--- src/rtl/mem_port_pkg.sv ---
// Shared types and constants for the 16-bit x 1024-word SRAM port master and its helpers.
package mem_port_pkg;

  localparam int unsigned MEM_AW = 10;
  localparam int unsigned MEM_DW = 16;

  typedef logic [MEM_AW-1:0] mem_addr_t;
  typedef logic [MEM_DW-1:0] mem_data_t;

  typedef enum logic {
    MPM_INIT = 1'b0,
    MPM_RUN  = 1'b1
  } mpm_state_e;

  typedef struct packed {
    logic      write;
    mem_addr_t addr;
    mem_data_t wdata;
  } mem_req_t;

endpackage

--- src/rtl/mem_port_master_if.sv ---
// Request/response stream bundle between a requester (master) and mem_port_master (slave).
interface mem_port_master_if #(
  parameter int unsigned AW = mem_port_pkg::MEM_AW,
  parameter int unsigned DW = mem_port_pkg::MEM_DW
) ();

  logic          req_valid;
  logic          req_ready;
  logic          req_write;
  logic [AW-1:0] req_addr;
  logic [DW-1:0] req_wdata;
  logic          rsp_valid;
  logic          rsp_ready;
  logic [DW-1:0] rsp_rdata;

  modport master (
    output req_valid, req_write, req_addr, req_wdata, rsp_ready,
    input  req_ready, rsp_valid, rsp_rdata
  );

  modport slave (
    input  req_valid, req_write, req_addr, req_wdata, rsp_ready,
    output req_ready, rsp_valid, rsp_rdata
  );

endinterface

--- src/rtl/mem_port_rsp_fifo.sv ---
// Synchronous response FIFO; DEPTH must be a power of two. Empty head reads as zero.
module mem_port_rsp_fifo #(
  parameter int unsigned DEPTH = 4,
  parameter int unsigned DW    = 16
) (
  input  logic                     clk_i,
  input  logic                     rst_ni,
  input  logic                     push_i,
  input  logic [DW-1:0]            wdata_i,
  input  logic                     pop_i,
  output logic [DW-1:0]            rdata_o,
  output logic                     full_o,
  output logic                     empty_o,
  output logic [$clog2(DEPTH):0]   count_o
);

  localparam int unsigned PW = $clog2(DEPTH);
  localparam int unsigned CW = PW + 1;

  logic [DW-1:0] mem_q [DEPTH];
  logic [PW-1:0] wptr_q, wptr_d, rptr_q, rptr_d;
  logic [CW-1:0] count_q, count_d;
  logic          do_push, do_pop;

  assign do_pop  = pop_i && !empty_o;
  assign do_push = push_i && (!full_o || do_pop);

  always_comb begin
    wptr_d  = do_push ? wptr_q + PW'(1) : wptr_q;
    rptr_d  = do_pop  ? rptr_q + PW'(1) : rptr_q;
    count_d = count_q + CW'(do_push) - CW'(do_pop);
  end

  always_ff @(posedge clk_i) begin
    if (!rst_ni) begin
      wptr_q  <= '0;
      rptr_q  <= '0;
      count_q <= '0;
    end else begin
      wptr_q  <= wptr_d;
      rptr_q  <= rptr_d;
      count_q <= count_d;
    end
  end

  always_ff @(posedge clk_i) begin
    if (do_push) begin
      mem_q[wptr_q] <= wdata_i;
    end
  end

  assign full_o  = (count_q == CW'(DEPTH));
  assign empty_o = (count_q == '0);
  assign count_o = count_q;
  assign rdata_o = empty_o ? '0 : mem_q[rptr_q];

endmodule

--- src/rtl/mem_port_master.sv ---
// SRAM port initiator: valid/ready requests to registered strobes, in-order read return.
// Optional MEM_PORT_MASTER_STATS_EN adds saturating rd_count/wr_count outputs.
module mem_port_master
  import mem_port_pkg::*;
#(
  parameter int unsigned AW            = MEM_AW,
  parameter int unsigned DW            = MEM_DW,
  parameter int unsigned RD_LAT        = 1,
  parameter int unsigned RSP_DEPTH     = 4,
  parameter int unsigned INIT_ON_RESET = 1
) (
  input  logic             clock,
  input  logic             rst_n,
  mem_port_master_if.slave bus,
  output logic             init_done,
  output logic             chip_en,
  output logic             wr_en,
  output logic             rd_en,
  output logic [AW-1:0]    addr,
  output logic [DW-1:0]    wr_data,
  input  logic [DW-1:0]    rd_data
`ifdef MEM_PORT_MASTER_STATS_EN
  ,
  output logic [15:0]      rd_count,
  output logic [15:0]      wr_count
`endif
);

  localparam int unsigned CW = $clog2(RSP_DEPTH) + 1;
  localparam int unsigned OW = CW + 1;

  mpm_state_e        state_q, state_d;
  logic [AW:0]       init_cnt_q, init_cnt_d;
  logic              chip_en_q, chip_en_d, wr_en_q, wr_en_d, rd_en_q, rd_en_d;
  logic [AW-1:0]     addr_q, addr_d;
  logic [DW-1:0]     wr_data_q, wr_data_d;
  logic [RD_LAT-1:0] rd_pipe_q, rd_pipe_d;
  logic              init_done_q;
  logic [CW-1:0]     fifo_cnt;
  logic              fifo_full, fifo_empty;
  logic [OW-1:0]     outstanding;
  logic              accept, push, pop;

  assign accept = bus.req_valid && bus.req_ready;
  assign pop    = bus.rsp_valid && bus.rsp_ready;
  assign push   = rd_pipe_q[RD_LAT-1];

  // Credits cover the strobed read, every pipe stage and the FIFO, so a push never overflows.
  always_comb begin
    outstanding = OW'(fifo_cnt) + OW'(rd_en_q);
    for (int i = 0; i < int'(RD_LAT); i++) begin
      outstanding = outstanding + OW'(rd_pipe_q[i]);
    end
  end

  assign bus.req_ready = init_done_q && (outstanding < OW'(RSP_DEPTH));
  assign bus.rsp_valid = !fifo_empty;

  always_comb begin
    state_d    = state_q;
    init_cnt_d = init_cnt_q;
    chip_en_d  = 1'b0;
    wr_en_d    = 1'b0;
    rd_en_d    = 1'b0;
    addr_d     = addr_q;
    wr_data_d  = wr_data_q;
    unique case (state_q)
      MPM_INIT: begin
        // Top counter bit marks the last fill write already on the pins.
        if (!init_cnt_q[AW]) begin
          chip_en_d  = 1'b1;
          wr_en_d    = 1'b1;
          wr_data_d  = '0;
          addr_d     = init_cnt_q[AW-1:0];
          init_cnt_d = init_cnt_q + (AW+1)'(1);
        end else begin
          state_d = MPM_RUN;
        end
      end
      MPM_RUN: begin
        if (accept) begin
          chip_en_d = 1'b1;
          wr_en_d   = bus.req_write;
          rd_en_d   = !bus.req_write;
          addr_d    = bus.req_addr;
          if (bus.req_write) begin
            wr_data_d = bus.req_wdata;
          end
        end
      end
      default: state_d = MPM_RUN;
    endcase
  end

  assign rd_pipe_d = (rd_pipe_q << 1) | RD_LAT'(rd_en_q);

  always_ff @(posedge clock) begin
    if (!rst_n) begin
      state_q     <= (INIT_ON_RESET != 0) ? MPM_INIT : MPM_RUN;
      init_cnt_q  <= '0;
      chip_en_q   <= 1'b0;
      wr_en_q     <= 1'b0;
      rd_en_q     <= 1'b0;
      addr_q      <= '0;
      wr_data_q   <= '0;
      rd_pipe_q   <= '0;
      init_done_q <= 1'b0;
    end else begin
      state_q     <= state_d;
      init_cnt_q  <= init_cnt_d;
      chip_en_q   <= chip_en_d;
      wr_en_q     <= wr_en_d;
      rd_en_q     <= rd_en_d;
      addr_q      <= addr_d;
      wr_data_q   <= wr_data_d;
      rd_pipe_q   <= rd_pipe_d;
      init_done_q <= (state_d == MPM_RUN);
    end
  end

  assign init_done = init_done_q;
  assign chip_en   = chip_en_q;
  assign wr_en     = wr_en_q;
  assign rd_en     = rd_en_q;
  assign addr      = addr_q;
  assign wr_data   = wr_data_q;

  mem_port_rsp_fifo #(
    .DEPTH (RSP_DEPTH),
    .DW    (DW)
  ) u_rsp_fifo (
    .clk_i   (clock),
    .rst_ni  (rst_n),
    .push_i  (push),
    .wdata_i (rd_data),
    .pop_i   (pop),
    .rdata_o (bus.rsp_rdata),
    .full_o  (fifo_full),
    .empty_o (fifo_empty),
    .count_o (fifo_cnt)
  );

  a_no_overflow: assert property (@(posedge clock) disable iff (!rst_n)
                                  !(push && fifo_full && !pop));

`ifdef MEM_PORT_MASTER_STATS_EN
  logic [15:0] rd_count_q, wr_count_q;

  always_ff @(posedge clock) begin
    if (!rst_n) begin
      rd_count_q <= '0;
      wr_count_q <= '0;
    end else if (accept) begin
      if (bus.req_write && (wr_count_q != 16'hFFFF)) begin
        wr_count_q <= wr_count_q + 16'd1;
      end
      if (!bus.req_write && (rd_count_q != 16'hFFFF)) begin
        rd_count_q <= rd_count_q + 16'd1;
      end
    end
  end

  assign rd_count = rd_count_q;
  assign wr_count = wr_count_q;
`endif

endmodule

--- src/flat_wrapper.sv ---
// flat-port wrapper written by rule: the top's interface ports become plain ports
module mem_port_master_flat import mem_port_pkg::*;
#(
  parameter int unsigned AW            = MEM_AW,
  parameter int unsigned DW            = MEM_DW,
  parameter int unsigned RD_LAT        = 1,
  parameter int unsigned RSP_DEPTH     = 4,
  parameter int unsigned INIT_ON_RESET = 1
)
  (clock, rst_n, init_done, chip_en, wr_en, rd_en, addr, wr_data, rd_data, bus_req_valid, bus_req_write, bus_req_addr, bus_req_wdata, bus_rsp_ready, bus_req_ready, bus_rsp_valid, bus_rsp_rdata);
  mem_port_master_if #(.AW(AW), .DW(DW)) bus_i ();
  input  logic clock;
  input  logic rst_n;
  output logic init_done;
  output logic chip_en;
  output logic wr_en;
  output logic rd_en;
  output logic [AW-1:0] addr;
  output logic [DW-1:0] wr_data;
  input  logic [DW-1:0] rd_data;
  input wire logic [$bits(bus_i.req_valid)-1:0] bus_req_valid;
  input wire logic [$bits(bus_i.req_write)-1:0] bus_req_write;
  input wire logic [$bits(bus_i.req_addr)-1:0] bus_req_addr;
  input wire logic [$bits(bus_i.req_wdata)-1:0] bus_req_wdata;
  input wire logic [$bits(bus_i.rsp_ready)-1:0] bus_rsp_ready;
  output wire logic [$bits(bus_i.req_ready)-1:0] bus_req_ready;
  output wire logic [$bits(bus_i.rsp_valid)-1:0] bus_rsp_valid;
  output wire logic [$bits(bus_i.rsp_rdata)-1:0] bus_rsp_rdata;
  assign bus_i.req_valid = bus_req_valid;
  assign bus_i.req_write = bus_req_write;
  assign bus_i.req_addr = bus_req_addr;
  assign bus_i.req_wdata = bus_req_wdata;
  assign bus_i.rsp_ready = bus_rsp_ready;
  assign bus_req_ready = bus_i.req_ready;
  assign bus_rsp_valid = bus_i.rsp_valid;
  assign bus_rsp_rdata = bus_i.rsp_rdata;
  mem_port_master #(.AW(AW), .DW(DW), .RD_LAT(RD_LAT), .RSP_DEPTH(RSP_DEPTH), .INIT_ON_RESET(INIT_ON_RESET)) u_core (.clock(clock), .rst_n(rst_n), .bus(bus_i), .init_done(init_done), .chip_en(chip_en), .wr_en(wr_en), .rd_en(rd_en), .addr(addr), .wr_data(wr_data), .rd_data(rd_data));
endmodule
--- config.mk ---
export PLATFORM = ihp-sg13g2
export DESIGN_NAME = mem_port_master_flat
export DESIGN_NICKNAME = d
export VERILOG_FILES = /design/src/rtl/mem_port_pkg.sv /design/src/rtl/mem_port_master_if.sv /design/src/rtl/mem_port_rsp_fifo.sv /design/src/rtl/mem_port_master.sv /design/src/flat_wrapper.sv
export SDC_FILE = /design/constraint.sdc
export NUM_CORES = 1
export LEC_CHECK = 0
export BUFFER_PORTS_ARGS = -buffer_cell sg13g2_buf_2
export CAP_MARGIN = 10
export CELL_PAD_IN_SITES_DETAIL_PLACEMENT = 2
export CELL_PAD_IN_SITES_GLOBAL_PLACEMENT = 2
export CORE_UTILIZATION = 44
export CTS_CLUSTER_SIZE = 7
export DETAILED_ROUTE_END_ITERATION = 10
export PLACE_DENSITY = 0.95
export REMOVE_ABC_BUFFERS = 1
export SLEW_MARGIN = 20
export SYNTH_ARGS = -nofsm -noshare
export SYNTH_HDL_FRONTEND = slang
export SYNTH_SLANG_ARGS = --single-unit
--- constraint.sdc ---
create_clock -name clock -period 2.1 [get_ports clock]
set_input_delay 0.315 -clock clock [delete_from_list [all_inputs] [get_ports clock]]
set_output_delay 0.315 -clock clock [all_outputs]
set_load 0.005 [all_outputs]
# After elaboration in Yosys (flattened, before gate mapping)
# Memories as Yosys holds them, arrays and structs flattened. A register that Yosys moved wholly into a read port is not among the register bits.
# Cells that the tools add are included.
# word_totals
wordCells	61
out_inout_bits	48
regBits	49
mem_count	1
ramBits	64
in_bits	47
# mem_list
name	words	word_bits	rd	rd_ports_with_merged_regs	write_ports	line_no	source
u_core.u_rsp_fifo.mem_q	4	16	1	1	1	mem_port_rsp_fifo.sv:20	logic [DW-1:0] mem_q [DEPTH];
# classes
add_sub_neg	7
n_reduce_logical	14
bitwise_logic	2
n_lt_le_gt_ge	1
n_mux	20
n_eq_ne	4
# op_table
op	n
16-bit two-way mux	4
16-bit one-hot mux with 2 select lines	1
10-bit two-way mux	2
10-bit one-hot mux with 2 select lines	1
11-bit by 1-bit adder with 11-bit output (second input constant)	1
11-bit two-way mux	1
1-bit two-way mux	7
2-bit != test (second input constant)	3
3-bit AND reduction	2
1-bit logical AND	5
2-bit by 1-bit adder with 2-bit output (second input constant)	2
3-bit by 1-bit adder with 4-bit output	1
4-bit by 1-bit adder with 4-bit output	1
4-bit by 3-bit less-than comparator with 1-bit output (second input constant)	1
2-bit two-way mux	2
1-bit one-hot mux with 2 select lines	2
2-bit AND reduction	2
3-bit by 1-bit adder with 3-bit output	1
3-bit equality test (second input constant)	1
1-bit logical NOT	3
3-bit logical NOT	1
3-bit by 1-bit subtractor with 3-bit output	1
1-bit NOT	2
1-bit logical OR	1

# Logic depth before layout (Yosys ltp)
# Gate-level depths: netlist (run 1).
# logic_depth
ltp_word	8
mapped_depth	8
mapped_depth_nobuf	4

# Hierarchy
# From an unflattened synthesis (run 1), not the netlist that was laid out.
# unflattened
cells_unflattened	454
area_unflattened_um2	10040.9
# by_module_without_submodules
module	seq_area_each_um2	n_inst	area_per_inst_um2	cells_per_inst
mem_port_rsp_fifo	3576.2	1	6141.7	230
mem_port_master	2057.5	1	3899.1	224

# Worst setup path before layout (run 1)
# OpenSTA, ideal clock, no wires.
# synth_path
kind	reg-to-output
startpoint	reg (tool-made name)
endpoint	out bus_rsp_rdata[10]
path_stages_with_launch	5
n_path_buf	2
required_ns	1.785
setup_slack_ns	0.880
arrival_ns	0.905
cell_sequence	dfrbpq_1 > buf_2 > buf_2 > mux4_1 > and2_1
# synth_rtl
element	line_no	source
end: declaration	flat_wrapper.sv:28	output wire logic [$bits(bus_i.rsp_rdata)-1:0] bus_rsp_rdata;

==> impl.org, run 1 <==
** Power and ir drop
- Fraction of power consumed by sequential logic :: 47.0%
- Summed over all nets, the switching power comes to about 0.0011 W.
- Static leakage :: between 600 and 700 nW
- Power density relative to cell area :: between 400 and 500 nW/um^2
- Part of the power in the clock network :: 50.4%
- The worst-case IR drop observed on VDD is around 4.9 mV.
- Fraction of power spent switching nets :: ~17%
- In this run, the combinational gates consume approximately 2.6% of the power.
- Internal power comes to between 0.005 and 0.006 W.

** Critical path
- For the worst setup path, the data required time is 1.78 ns.
- Kind of start point of the critical path :: register
- At the worst endpoint, the arrival time is between 1.5 and 2 ns.
- Critical Path Stages :: 4
- The slowest stage of the critical path is the buf_1 cell.
- Together, buffers and inverters on the worst path number 2.
- The worst setup path is captured at an output port.
- Largest stage delay on the critical path :: between 0.3 and 0.4 ns
- Critical path cell sequence :: buf_1 -> mux4_1 -> and2_1 -> buf_2
- Reg2reg setup slack :: approximately 0.48 ns
- R2R depth :: 6
- Crit Path Category :: reg -> out
- Peak fanout along the critical path :: 8
- The kind of cell with the highest combined delay along the critical path is buffers and inverters.

** Placement
- Input and output buffers added on the ports amount to 94.
- Cell Area, Placed :: 11400 um^2
- Timing analysis after detailed placement gives a worst setup slack of ~0.56 ns.
- After legalization and detailed placement, the total HPWL measured ~17000 um.
- The congestion estimate from routability-driven global placement came to 0.570.

** Die
- The die covers 34700 um^2.
- In this run the standard cell core region covers 22200 um^2.
- Total number of tap cells :: 0
- After floorplanning, the core was divided into 39 placement rows.
- In this run the horizontal extent of the chip is ~190 um.
- The initial utilization of the core area, before any placement, comes to a little under half.
- Chip height :: 186 um
- Number of top-level pins :: 95

** Clocking
- Root buffer cell :: buf_8
- Largest buffer count on any clock path :: 3
- Deepest level of the CTS H-tree :: 5
- Total of hold buffers inserted after clock tree synthesis :: 0
- CTS tree :: done
- Setup fix buffers added after clock tree synthesis :: 0
- Gates resized during post-CTS repair numbered 0.
- Clock edge transition at the registers on the reported setup and hold paths :: around 0.030 ns
- Cts bufs inserted :: 49
- The clock drives about 120 sinks.
- For the worst-skew pair, the clock arrives at the later sink with an insertion delay of 0.37 ns.

** Timing
- Final setup violation count :: 0
- Final critical path time including I/O delays and setup :: between 1.5 and 2 ns
- Minimum hold slack :: around 0.12 ns
- For the pin with the worst max-slew slack, the measured transition is 0.427 ns.
- The total count of hold-check failures in the final report was 0.
- Highest Clock Rate :: roughly 0.54 GHz
- In the final timing run, aggregate negative setup slack is 0 ns.
- Headroom to the max-slew limit came out at 83.0%.
- In the finished design, the share of the clock period the worst path needs comes to 88.4%.
- Minimum setup slack in the final design :: roughly 0.24 ns
- Setup repair after global routing left no endpoint under its margin.
- The max-fanout violation count is 1.
- Final clock skew :: 0.0129 ns
- Max Transition Viols Final :: 0

** Finish
- Commonest cells after routing, fill and taps aside :: dfrbpq_1, tiehi, buf_2
- From synthesis to final layout, the design area changed by 29.0%.
- The layout has approximately 1.3k filler cells.
- Diode insertion count for antenna repair :: 0
- Final design utilization :: roughly three fifths
- Fin area :: between 10000 and 15000 um^2
- For this run, the post-layout net count is about 750.
- Share of layout cells above drive strength 1 :: between 20% and 30%

** Min path
- Classification of the worst-slack hold path :: in -> reg
- Counting instances, the worst hold path has a depth of 3.

** Global routing
- Initial antenna violation count :: 0
- Entering global routing, the biggest net connects 17 pins.
- For this run, the total global-route usage over all layers was measured as between 10% and 20%.
- First-pass GRT wire length :: around 41000 um
- The number of global-route vias before repair is about 4.8k.
- Total congestion overflow after global routing :: 0

** Route
- Detailed-route wire length :: around 27000 um
- After the first detailed-routing iteration, the DRC count stood at between 200 and 300.
- After detailed routing, the average wire length per cell comes to 38.2 um.
- Routed Antenna Nets :: 0
- Vias after detailed routing :: roughly 4.4k
- The first detailed-routing pass took 4 iterations.
- In the routed design, unresolved DRC markers number 0.
- In the routed layout, each cell is associated on average with a via count of slightly above 6.

** Synth
- Primary FF master, synth :: dfrbpq_1
- Part of the Yosys area used for sequential elements :: between 50% and 60%
- Netlist area before placement :: 10100 um^2
- Avg Inst Size Synth :: around 23 um^2
- Yosys warning total :: 1
- Post-synthesis instance total :: 443
- Flip-flop and latch count after synthesis :: ~120
- Synth cell types :: 36

** Flow run
- Across the run, the number of max-cap violations was 0.

** Status
- Violations in the final reports :: max-fanout violations
- Result of the run :: finished, violations left
==> synth_stat cells (all sizes together) (4+ instances only) <==
cell type	n	area share, %
dfrbpq	115	56
mux2	66	12
buf	40	6.1
nor2	28	2.1
o21ai	28	2.5
and2	26	2.4
nand2	25	1.8
nand4	17	1.8
mux4	16	6.1
a221oi	12	1.7
nand2b	12	1.1
xnor2	10	1.4
a21oi	8	0.77
inv	6	0.32
nand3	6	0.54
nor3	6	0.76
nor4	4	0.54
==> flip-flops by register name, indices dropped and copies added (netlist names), named ones only <==
signal and flops:
u_core.push 1, u_core.u_rsp_fifo.wptr_q 2, u_core.wr_en 1, u_core.chip_en 1
u_core.u_rsp_fifo.count_o 3, u_core.u_rsp_fifo.rptr_q 2, u_core.state_q 1, u_core.u_rsp_fifo.mem_q 64
u_core.wr_data 16, u_core.init_cnt_q 11, u_core.rd_en 1, u_core.addr 10
==> cell families (layout without fill, tap and decap cells) <==
| family | after synthesis | after routing | share of synthesized area [%] |
|---|---|---|---|
| xor gates and xnor gates | 13 | 13 | 1.87 |
| AOI/OAI and AO/OA | 50 | 50 | 5.30 |
| other | 1 | 115 | 0.0721 |
| muxes | 82 | 82 | 17.9 |
| DFF | 115 | 115 | 55.9 |
| buffers and inverters | 46 | 201 | 6.45 |
| and+or+nand+nor | 136 | 136 | 12.4 |
==> worst paths after layout <==
path / endpoint / start
max: bus_rsp_rdata[3] / register
min: u_core.wr_data[13] / bus_req_wdata[13]
max reg2reg: u_core.u_rsp_fifo.mem_q[2][7] / u_core.u_rsp_fifo.count_o[1]
min reg2reg: u_core.wr_data[15] / u_core.wr_data[15]
==> stage by stage <==
| stage | instances | total power [W] |
|---|---|---|
| finish | 712 | 0.00647 |
| global route | 712 | 0.00663 |
| CTS | 712 | 0.00647 |
| detailed placement | 650 | 0.00321 |
| global placement | 650 | 0.00319 |
| floorplan | 517 | 0.00313 |
==> power groups by stage <==
stage	logic, W	clock network (W)	registers (W)
floorplan	0.0000844	0	0.00304
global placement	0.000141	0	0.00305
detailed placement	0.000149	0	0.00306
CTS	0.000157	0.00327	0.00304
global route	0.000186	0.00340	0.00304
finish	0.000169	0.00326	0.00304
==> worst min-delay path: stages <==
cell and delay (ns):
buf_2 0.06, nand4_1 0.04, o21ai_1 0.04
==> metal layers <==
layer	routed length, um	share of wire, %	GRT usage, %	up-vias
Metal1	-	-	-	2098
Metal2	16200	60	30.0	2177
Metal3	10100	37	14.5	99
Metal4	854	3.1	0.504	2
Metal5	6	0.022	0	-
==> area by class of cell <==
type,count,area (um^2),area share [%]
flip-flops and latches,115,5630,43.4
clock inverters,13,70.8,0.545
tie cells,115,835,6.42
repair buffers,133,1140,8.74
inverters,6,32.7,0.251
multi-input cells,281,3780,29.1
clock buffers,49,1500,11.6
No activity file was read; power rests on OpenSTA's default activity.
==> inputs of run 2 (changes only) <==
CORE_UTILIZATION = 37   (was 44)
MAX_ROUTING_LAYER = Metal4   (was not set)
PLACE_DENSITY = 0.89   (was 0.95)
clock period = 1.6 ns   (was 2.1 ns; I/O delays follow)
==> run 2 against run 1 <==
  * The flow still finishes with violations (max-fanout violations)
  * Hold slack lost 0.079 ns
  * Clock power grew 28%
  * Die area grew 15%
  * Non-clock buffer count grew 3
  * Register-to-register slack lost 0.25 ns
  * Combinational power grew 22%
  * Utilization shrank 9.7 points
  * Setup slack lost 0.16 ns
  * Critical endpoint is now bus_rsp_rdata[0]
  * Largest cell class unchanged
==> impl.org, run 2 (synthesis results as in run 1) <==
** Finish
- For this run, the number of standard cells in the final layout without fillers is 715.
- More flip-flops sit in one register than any other, and that register is u_core.u_rsp_fifo.mem_q.
- Compared with the post-synthesis result, the final layout area differs by 29.5%.
- The library cell used most frequently in the layout, excluding fill and tap cells, is tiehi.
- Leaving out fill and tap cells, the most frequent cells in the layout are tiehi, dfrbpq_1, buf_2.
- The filler cells instantiated in the layout total 1622.
- Fin area :: between 10000 and 15000 um^2
- Share of layout cells above drive strength 1 :: ~23%
- 0 antenna diodes ended up in the layout.
- At the end of the flow, the number of nets in the layout was between 700 and 800.
- The register with the most flip-flops in the layout has between 60 and 70 of them.

** Route
- Vias after detailed routing :: 4031
- The final layout contains routed wiring with a total length of between 20000 and 25000 um.
- Total Metal3 wirelength after detailed routing :: between 9000 and 10000 um
- After detailed routing, the number of remaining DRC violations is 0.
- Routed Antenna Nets :: 0
- Metal2 layer wirelength in the final routing :: 13200 um
- Initial drt markers :: around 180
- Via-per-instance ratio :: ~5.6
- Metal4 WL post-DR :: ~170 um
- Average wire length per cell after detail routing :: roughly 32 um
- DR pass1 iterations :: 4

** Clocking
- In this run the deepest clock path goes through 3 buffers.
- Deepest level of the CTS H-tree :: 5
- Counting every sink on the clock net gives 115.
- TritonCTS built the clock tree.
- Total of hold buffers inserted after clock tree synthesis :: 0
- The clock reaches the later pin of the worst-skew pair after ~0.37 ns.
- Root buffer cell :: buf_8
- Clock-pin slew was measured on the worst setup and hold paths at ~0.02 ns.
- Clock tree synthesis inserted a total of between 40 and 50 buffers.

** Critical path
- Critical path cell sequence :: buf_4 -> mux4_1 -> and2_1 -> buf_2
- Along the worst path, the maximum fanout reaches 8.
- Critical Path Slowest Stage Cell :: mux4_1
- Reg2reg setup slack :: 0.23 ns
- Crit Path Category :: reg -> out
- The startpoint identified for the worst register-to-register timing path is u_core.push.
- Setup crit end kind :: output port
- STA classifies the critical path startpoint as a register.
- Worst EP required :: between 1 and 1.5 ns
- In this design, the stage delay of the slowest critical-path cell is 0.26 ns.
- For the worst setup path, the data arrival time is 1.28 ns.

** Global routing
- Metal4 usage :: 0%
- Global routing finished with a remaining overflow of 0.
- Global-route usage over all layers :: a little over a tenth
- Via count of the first global-routing pass :: approximately 4.7k
- The number of antenna violations at the first check in global routing was 0.
- Metal2 track demand over resource in global routing :: between 20% and 30%
- After global routing, the most crowded layer is Metal2.
- Metal3 capacity usage during global routing :: around 11%
- First-pass GRT wire length :: 34600 um
- Pin count of the biggest net entering global routing :: 17

** Placement
- After legalization and detailed placement, the total HPWL measured 15900 um.
- During placement, the flow inserted port buffers numbering between 90 and 100.
- Cell Area, Placed :: roughly 11000 um^2
- Setup Slack @ Placement :: ~0.17 ns
- RD Place Congestion :: about 0.66
- # placed instances :: around 650

** Die
- Full die area :: 40000 um^2
- During tapcell insertion the tool placed 0 well taps.
- Row count :: between 40 and 50
- In this run the standard cell core region covers roughly 27000 um^2.
- Effective utilization at floorplan :: ~38%
- In this run the horizontal extent of the chip is roughly 200 um.
- Number of top-level pins :: between 90 and 100
- In this run the vertical extent of the chip is 200 um.

** Timing
- The max-slew violation count is 0.
- Final critical path time including I/O delays and setup :: roughly 1.5 ns
- Of the available clock period, the critical path in the final layout requires a little over nine tenths.
- Setup violations remaining at the end of the flow were counted as 0.
- Tightest Pin Transition :: about 0.31 ns
- Max-fanout violation count :: 1
- Highest Clock Rate :: roughly 0.66 GHz
- The total count of hold-check failures in the final report came to 0.
- Minimum setup slack in the final design :: 0.0833 ns
- The worst pin sits at a relative slew slack of ~90%.
- For the final routed database, the setup TNS stands at 0 ns.
- Unrepaired setup endpoints after global routing :: false
- Between clock sinks in the finished design, the worst skew comes to approximately 0.014 ns.

** Status
- The final reports fail on max-fanout violations.
- The flow ran to the end, but the final reports show violations.

** Power and ir drop
- Total Power :: 0.00836 W
- Peak VDD IR :: 6.34 mV
- For this design the static power due to leakage is about 940 nW.
- For this design the ratio of total power to cell area is about 640 nW/um^2.

** Min path
- Classification of the worst-slack hold path :: in -> reg
- In this run the most critical hold path is launched from bus_req_wdata[7].

** Flow run
- Max-cap violations in this run came to 0.
## run 2: changes by cell type in the layout (fill, tap and decap cells not counted), sizes merged
cell / before / now
buf: 182 / 185
## run 2: per-layer routing
layer | vias up | share of wire, %
Metal1 | 2099 | -
Metal2 | 1905 | 58
Metal4 | 0 | 0.75
Metal5 | - | 0
Metal3 | 27 | 41
## run 2: layout make-up
| class | instances | area, um^2 | share of cell area (%) |
|---|---|---|---|
| clock buffer | 49 | 1500 | 11.5 |
| clock inverter | 13 | 70.8 | 0.543 |
| inverter | 6 | 32.7 | 0.250 |
| multi-input combinational | 281 | 3780 | 29.0 |
| sequential | 115 | 5640 | 43.2 |
| tie | 115 | 835 | 6.40 |
| timing repair buffer | 136 | 1180 | 9.06 |
## run 2: final timing paths
path                                                 endpoint  cells after the start
worst max-delay path                         bus_rsp_rdata[0]                      4
worst min-delay path                        u_core.wr_data[7]                      3
worst min register to register              u_core.wr_data[0]                      2
worst max register to register  u_core.u_rsp_fifo.mem_q[1][8]                      5
## run 2: repair_timing
action / CTS / global route
gates resized for setup: 3 / 3
cloned: 0 / 0
setup buffers: 0 / 0
endpoints found under the setup margin: 13 / 2
## run 2: report_power, final
group / switching [W] / internal, W
sequential: 0.0000393 / 0.00395
combinational: 0.000105 / 0.000102
clock: 0.00118 / 0.00298
## run 2: worst max-delay path, delay by kind of cell (launching register included)
family	cells	cell delay, ns
AND/OR/NAND/NOR	1	0.10
buffers and inverters	2	0.29
flip-flops	1	0.25
multiplexers	1	0.26
## run 2: through the flow
stage	hold slack [ns]	utilization (%)
2_1_floorplan	0.280	-
3_3_place_gp	0.283	42.8
3_5_place_dp	0.291	42.8
4_1_cts	0.0182	48.7
5_1_grt	0.00450	48.7
6_report	0.0418	48.7
